`config.mk`:
```
export PLATFORM = asap7
export DESIGN_NAME = bcd_down_counter
export DESIGN_NICKNAME = d
export VERILOG_FILES = /design/src/rtl/bcd_down_counter.sv
export SDC_FILE = /design/constraint.sdc
export NUM_CORES = 1
export LEC_CHECK = 0
export BUFFER_PORTS_ARGS = -buffer_cell BUFx2_ASAP7_75t_R
export CAP_MARGIN = 30
export CORE_MARGIN = 0.75
export CORE_UTILIZATION = 46
export CORNER = TC
export CTS_CLUSTER_DIAMETER = 10
export DETAILED_ROUTE_END_ITERATION = 8
export PLACE_DENSITY = 0.83
export SLEW_MARGIN = 40
export SYNTH_ARGS = -nofsm -noshare
export SYNTH_HDL_FRONTEND = slang
export SYNTH_SLANG_ARGS = --single-unit
```
`constraint.sdc`:
```
# times in ps, capacitances in fF
create_clock -name clk_i -period 200 [get_ports clk_i]
set_clock_uncertainty 10 [all_clocks]
set_input_delay 60 -clock clk_i [delete_from_list [all_inputs] [get_ports clk_i]]
set_output_delay 60 -clock clk_i [all_outputs]
set_load 5 [all_outputs]
```
`src/rtl/bcd_down_counter.sv`:
```
// Loadable multi-digit BCD countdown timer with a one-cycle done pulse on arrival at zero.
// WRAP selects between stopping at zero and reloading all-nines on the next enabled tick.
module bcd_down_counter #(
  parameter int unsigned DIGITS = 2,
  parameter bit          WRAP   = 1'b0
) (
  input  logic                clk_i,
  input  logic                rst_i,
  input  logic                load_i,
  input  logic [4*DIGITS-1:0] load_val_i,
  input  logic                in_i,
  output logic [4*DIGITS-1:0] cnt_o,
  output logic                busy_o,
  output logic                zero_o,
  output logic                done_o
);

  localparam int unsigned W = 4 * DIGITS;
  localparam logic [W-1:0] CNT_ONE = W'(1);

  typedef enum logic {
    IDLE = 1'b0,
    RUN  = 1'b1
  } state_e;

  state_e         state_q, state_d;
  logic [W-1:0]   cnt_q, cnt_d;
  logic           done_q, done_d;

  logic [W-1:0]   loadSan;
  logic [W-1:0]   cntDec;
  logic [W-1:0]   cntNines;

  // Clamp any non-BCD preset digit to 9 so the count register only ever holds BCD.
  function automatic logic [W-1:0] sanitize(input logic [W-1:0] v);
    logic [W-1:0] r;
    r = '0;
    for (int i = 0; i < int'(DIGITS); i++) begin
      r[4*i +: 4] = (v[4*i +: 4] > 4'd9) ? 4'd9 : v[4*i +: 4];
    end
    return r;
  endfunction

  function automatic logic [W-1:0] bcdDecrement(input logic [W-1:0] v);
    logic [W-1:0] r;
    logic         borrow;
    r      = v;
    borrow = 1'b1;
    for (int i = 0; i < int'(DIGITS); i++) begin
      if (borrow) begin
        if (v[4*i +: 4] == 4'd0) begin
          r[4*i +: 4] = 4'd9;
        end else begin
          r[4*i +: 4] = v[4*i +: 4] - 4'd1;
          borrow      = 1'b0;
        end
      end
    end
    return r;
  endfunction

  function automatic logic [W-1:0] allNines();
    logic [W-1:0] r;
    r = '0;
    for (int i = 0; i < int'(DIGITS); i++) begin
      r[4*i +: 4] = 4'd9;
    end
    return r;
  endfunction

  assign loadSan  = sanitize(load_val_i);
  assign cntDec   = bcdDecrement(cnt_q);
  assign cntNines = allNines();

  always_comb begin
    state_d = state_q;
    cnt_d   = cnt_q;
    done_d  = 1'b0;
    if (load_i) begin
      cnt_d   = loadSan;
      state_d = (loadSan != '0) ? RUN : IDLE;
    end else if (state_q == RUN && in_i) begin
      if (cnt_q != '0) begin
        cnt_d = cntDec;
        if (cnt_q == CNT_ONE) begin
          done_d  = 1'b1;
          state_d = WRAP ? RUN : IDLE;
        end
      end else if (WRAP) begin
        cnt_d = cntNines;
      end else begin
        // RUN at zero cannot arise without WRAP; fall back to IDLE if it ever does.
        state_d = IDLE;
      end
    end
  end

  always_ff @(posedge clk_i) begin
    if (rst_i) begin
      state_q <= IDLE;
      cnt_q   <= '0;
      done_q  <= 1'b0;
    end else begin
      state_q <= state_d;
      cnt_q   <= cnt_d;
      done_q  <= done_d;
    end
  end

  assign cnt_o  = cnt_q;
  assign busy_o = (state_q == RUN);
  assign zero_o = (cnt_q == '0);
  assign done_o = done_q;

endmodule
```
After elaboration in Yosys (flattened, before gate mapping)
Index checks and enable logic that the tools add are counted.
W data, S select, Z words.

word-level totals
  flip-flop bits (word level) = 10
  input bits = 12

operators by class
  add/sub/neg operators = 2
  order comparisons = 2
  reduce and logical (&&, ||, !) cells = 13
  bitwise operators = 2
  equal/unequal tests = 2
  multiplexer cells = 15

operators with widths
  kind                   number
  $mux W8                3
  $mux W4                5
  $reduce_bool A8 Y1     2
  $eq A8 B1 Y1 const B   1
  $gt A4 B4 Y1 const B   2
  $logic_not A4 Y1       2
  $logic_not A8 Y1       1
  $sub A4 B1 Y4 const B  2
  $mux W1                7
  $reduce_bool A2 Y1     3
  $reduce_and A2 Y1      2
  $reduce_or A4 Y1       1
  $ne A3 B2 Y1 const B   1
  $reduce_and A3 Y1      1
  $not A1 Y1             2
  $logic_and A1 B1 Y1    1

Logic depth before layout (Yosys ltp)
  depth in word-level cells = 6
  mapped depth = 5
  depth with buffers taken out = 4

Worst setup path after synthesis
Ideal clock, no wire load.

  kind = reg2reg
  start point = register cnt_q[0] (netlist: cnt_o[0])
  end point = register cnt_q[3] (netlist: cnt_o[3])
  setup slack = -28.3 ps
  path buffers = 0
  arrival = 197.3 ps
  required time = 169.1 ps
  library setup time = 20.9 ps
  cell stages (with the launch flop) = 5
  path through = DFFHQNx1 -> AND4x2 -> AOI211x1 -> AO221x2 -> AOI21x1

on the way
  word-level cells in the longest chain between the ends = 5

RTL lines
  element                                                   line    text
  start, declared                                           27      logic [W-1:0] cnt_q, cnt_d;
  start signal, assigned                                    105     cnt_q <= cnt_d;
  $sub A4 B1 Y4 / $logic_not A4 Y1 (equally long branches)  54, 51
  $mux W4                                                   51      if (v[4*i +: 4] == 4'd0) begin
  $mux W8                                                   83      if (cnt_q != '0) begin
  $mux W8                                                   82      end else if (state_q == RUN && in_i) begin
  $mux W8                                                   79      if (load_i) begin

Parallel ways exist; a longest one is shown, timed or not. The select of a mux whose other input is x is not followed.
A chain may end at the register's enable or synchronous reset.

Final worst setup path
  start point = register cnt_q[6] (netlist: cnt_o[6])
  end point = output port zero_o

on the way
  word-level cells in the longest chain between the ends = 1

RTL lines
  element           line  text
  $logic_not A8 Y1  112   assign zero_o = (cnt_q == '0);
  end, declared     14    output logic zero_o,

No other way between the ends.

==> results.sh <==
export IMPL_r2r_start="cnt_o[0]"
export IMPL_period_minus_slack_ps=255
export IMPL_worstMarginPinSlew_ps=53.7
export IMPL_grt_overflow_total=0
export IMPL_grt_max_degree=14
export IMPL_synth_area_sq_um=10.1
export IMPL_start_util_pct=47.3
export IMPL_grt_pass1_wl_um=518
export IMPL_port_buffer_count=22
export IMPL_viasPerCell=6.39
export IMPL_vias=1208
export IMPL_nets=169
export IMPL_dpl_cell_area_sq_um=14.8
export IMPL_diodes=0
export IMPL_grt_setup_unrepaired="yes"
export IMPL_routed_wl_um=356
export IMPL_max_freq_mhz=3920
export IMPL_cp_endpoint="zero_o"
export IMPL_synthFlopType="DFFHQNx1"
export IMPL_cts_buffer_depth=2
export IMPL_die_w_um=6.18
export IMPL_ir_worst_vdd_v=0.00625
export IMPL_hold_viol=0
export IMPL_crit_start="cnt_o[6]"
export IMPL_synthTopCellsByCount="15 x INVx1, 10 x DFFHQNx1, 6 x OA21x2"
export IMPL_grt_pass1_vias=1099
export IMPL_r2r_slack_ps=-37
export IMPL_reg2reg_depth=7
export IMPL_fin_util_pct=87.1
export IMPL_ys_seq_area_share_pct=28.9
export IMPL_num_rows=17
export IMPL_violations="negative setup slack"
export IMPL_design_area_sq_um=18.6
export IMPL_slew_headroom_pct=83.2
export IMPL_total_power_w=0.000217
export IMPL_powerDensity_mw_per_mm2=11700
export IMPL_max_cap_violations=0
export IMPL_dieArea_sq_um=38.2
export IMPL_min_delay_path_class="primary input to flip-flop"
export IMPL_drc=0
export IMPL_core_area_sq_um=21.3
export IMPL_ys_ff_latch=10
export IMPL_synth_area_leaders="DFFHQNx1 29%, INVx1 6.5%, OA21x2 6.1%"
export IMPL_cp_data_required_time_ps=130
export IMPL_setup_violations=19
export IMPL_cts_sinks=10
export IMPL_cts_tree="built"
export IMPL_cts_buffers_inserted=3
export IMPL_p_leak_nw=19.9
export IMPL_start_kind="flip-flop"
export IMPL_track_usage_pct=11.7
export IMPL_syn_area_per_cell_sq_um=0.119
export IMPL_cp_arrival_ps=185
export IMPL_wl_per_cell_um=1.88
export IMPL_clk_latency_ps=40
export IMPL_critical_path_class="flip-flop to output port"
export IMPL_syn_nets=97
export IMPL_status="complete, but fails checks"
export IMPL_firstDrtPassIters=4
export IMPL_rr_endpoint="cnt_o[1]"
export IMPL_worstSetupEndpointType="output port"
export IMPL_timing_final_ws_setup_ps=-55.3
export IMPL_path_max_fanout=4
export IMPL_fp_dieH_um=6.18
export IMPL_dp_hpwl_um=220
export IMPL_syn_inst=85
export IMPL_ios=23
export IMPL_period_share_pct=128
export IMPL_ant_nets=0
export IMPL_synth_warnings=1
export IMPL_yosysMostFrequentCell="INVx1"
export IMPL_cts_hold_buffers=0
export IMPL_cts_htree_levels=1
export IMPL_drt_iter0_markers=18
export IMPL_gp_congestion=0.516
export IMPL_root_buffer="BUFx2"
export IMPL_syn2layout_area_growth_pct=84.0
export IMPL_slew_violations=0
export IMPL_drive_gt1_share_pct=66.5
export IMPL_clk_pin_slew_ps=18
export IMPL_synth_top_area_share_pct=28.9
export IMPL_async_reset_ff_share_pct=0
export IMPL_yosys_area_top_type="DFFHQNx1"
export IMPL_synth_distinct_cells=26
cells in the final DEF (no fill, tap or decap), types with 4 or more instances in the layout:
| cell type | n |
|---|---|
| OAI21x1 | 5 |
| AND3x1 | 4 |
| OA21x2 | 6 |
| NAND2x1 | 4 |
| INVx3 | 4 |
| AND4x1 | 5 |
| DFFHQNx1 | 10 |
| BUFx3 | 40 |
| INVx1 | 5 |
| OR4x1 | 4 |
| BUFx2 | 14 |
| INVx2 | 4 |
| BUFx6f | 18 |
| OR3x1 | 5 |
worst min path at each step:
stage	from	to	cells after the start
after floorplan	rst_i	cnt_o[7]	1
after global placement	cnt_o[3]	cnt_o[3]	2
after detailed placement	cnt_o[3]	cnt_o[3]	2
after CTS	rst_i	cnt_o[7]	3
after global routing	rst_i	cnt_o[7]	3
final	rst_i	cnt_o[7]	3
power by group:
group	total, W	switching (W)	internal, W
registers	0.0000668	0.00000249	0.0000643
logic	0.000115	0.0000518	0.0000633
clock network	0.0000351	0.0000197	0.0000154
total	0.000217	0.0000739	0.000143
flip-flops by register name (all words and copies together), names as in the netlist:
register  count
busy_o        1
cnt_o         8
done_o        1
routing by layer:
layer / routed length [um] / vias up / track usage, %
M7: 0 / - / 0
M4: 39 / 20 / 3.19
M3: 185 / 123 / 24.9
M1: - / 456 / -
M5: 14 / 0 / 4.78
M2: 116 / 609 / 24.1
M6: 0 / 0 / 0
repair_timing:
action / 4_1_cts / 5_1_grt
pin swaps: 9 / 9
resized for setup: 44 / 13
endpoints found under the setup margin: 18 / 21
gates cloned: 0 / 0
setup buffers: 16 / 6
critical path: stages (launching register included):
cell      delay (ps)
DFFHQNx1          57
AND4x2            45
AND2x4            24
BUFx6f            18
through the flow:
| step | cells | TNS (ps) | hold slack, ps | worst slack [ps] |
|---|---|---|---|---|
| after detailed placement | 164 | -183 | 62.2 | -24.0 |
| after global routing | 189 | -640 | 41.6 | -61.1 |
| after floorplan | 85 | -119 | 48.1 | -24.5 |
| final | 189 | -546 | 42.1 | -55.3 |
| after global placement | 164 | -161 | 62.4 | -21.5 |
| after CTS | 183 | -479 | 41.9 | -57.5 |
logic make-up (layout without fill, tap and decap cells):
logic type                after synthesis  count (layout)  synth area share, %
and+or+nand+nor                        31              31                 29.6
AOI/OAI and AO/OA                      26              26                 31.8
buffers and inverters                  17              87                 8.09
DFF                                    10              10                 28.9
xor gates and xnor gates                1               1                 1.59
final cells by class:
type,count,area (sq um)
Clock buffer,3,0.219
Multi-Input combinational cell,58,6.59
Inverter,15,0.919
Timing Repair Buffer,69,6.93
Tap cell,34,0.991
Fill cell,90,2.76
Sequential cell,10,2.92
Power figures use the tool's default switching activity.
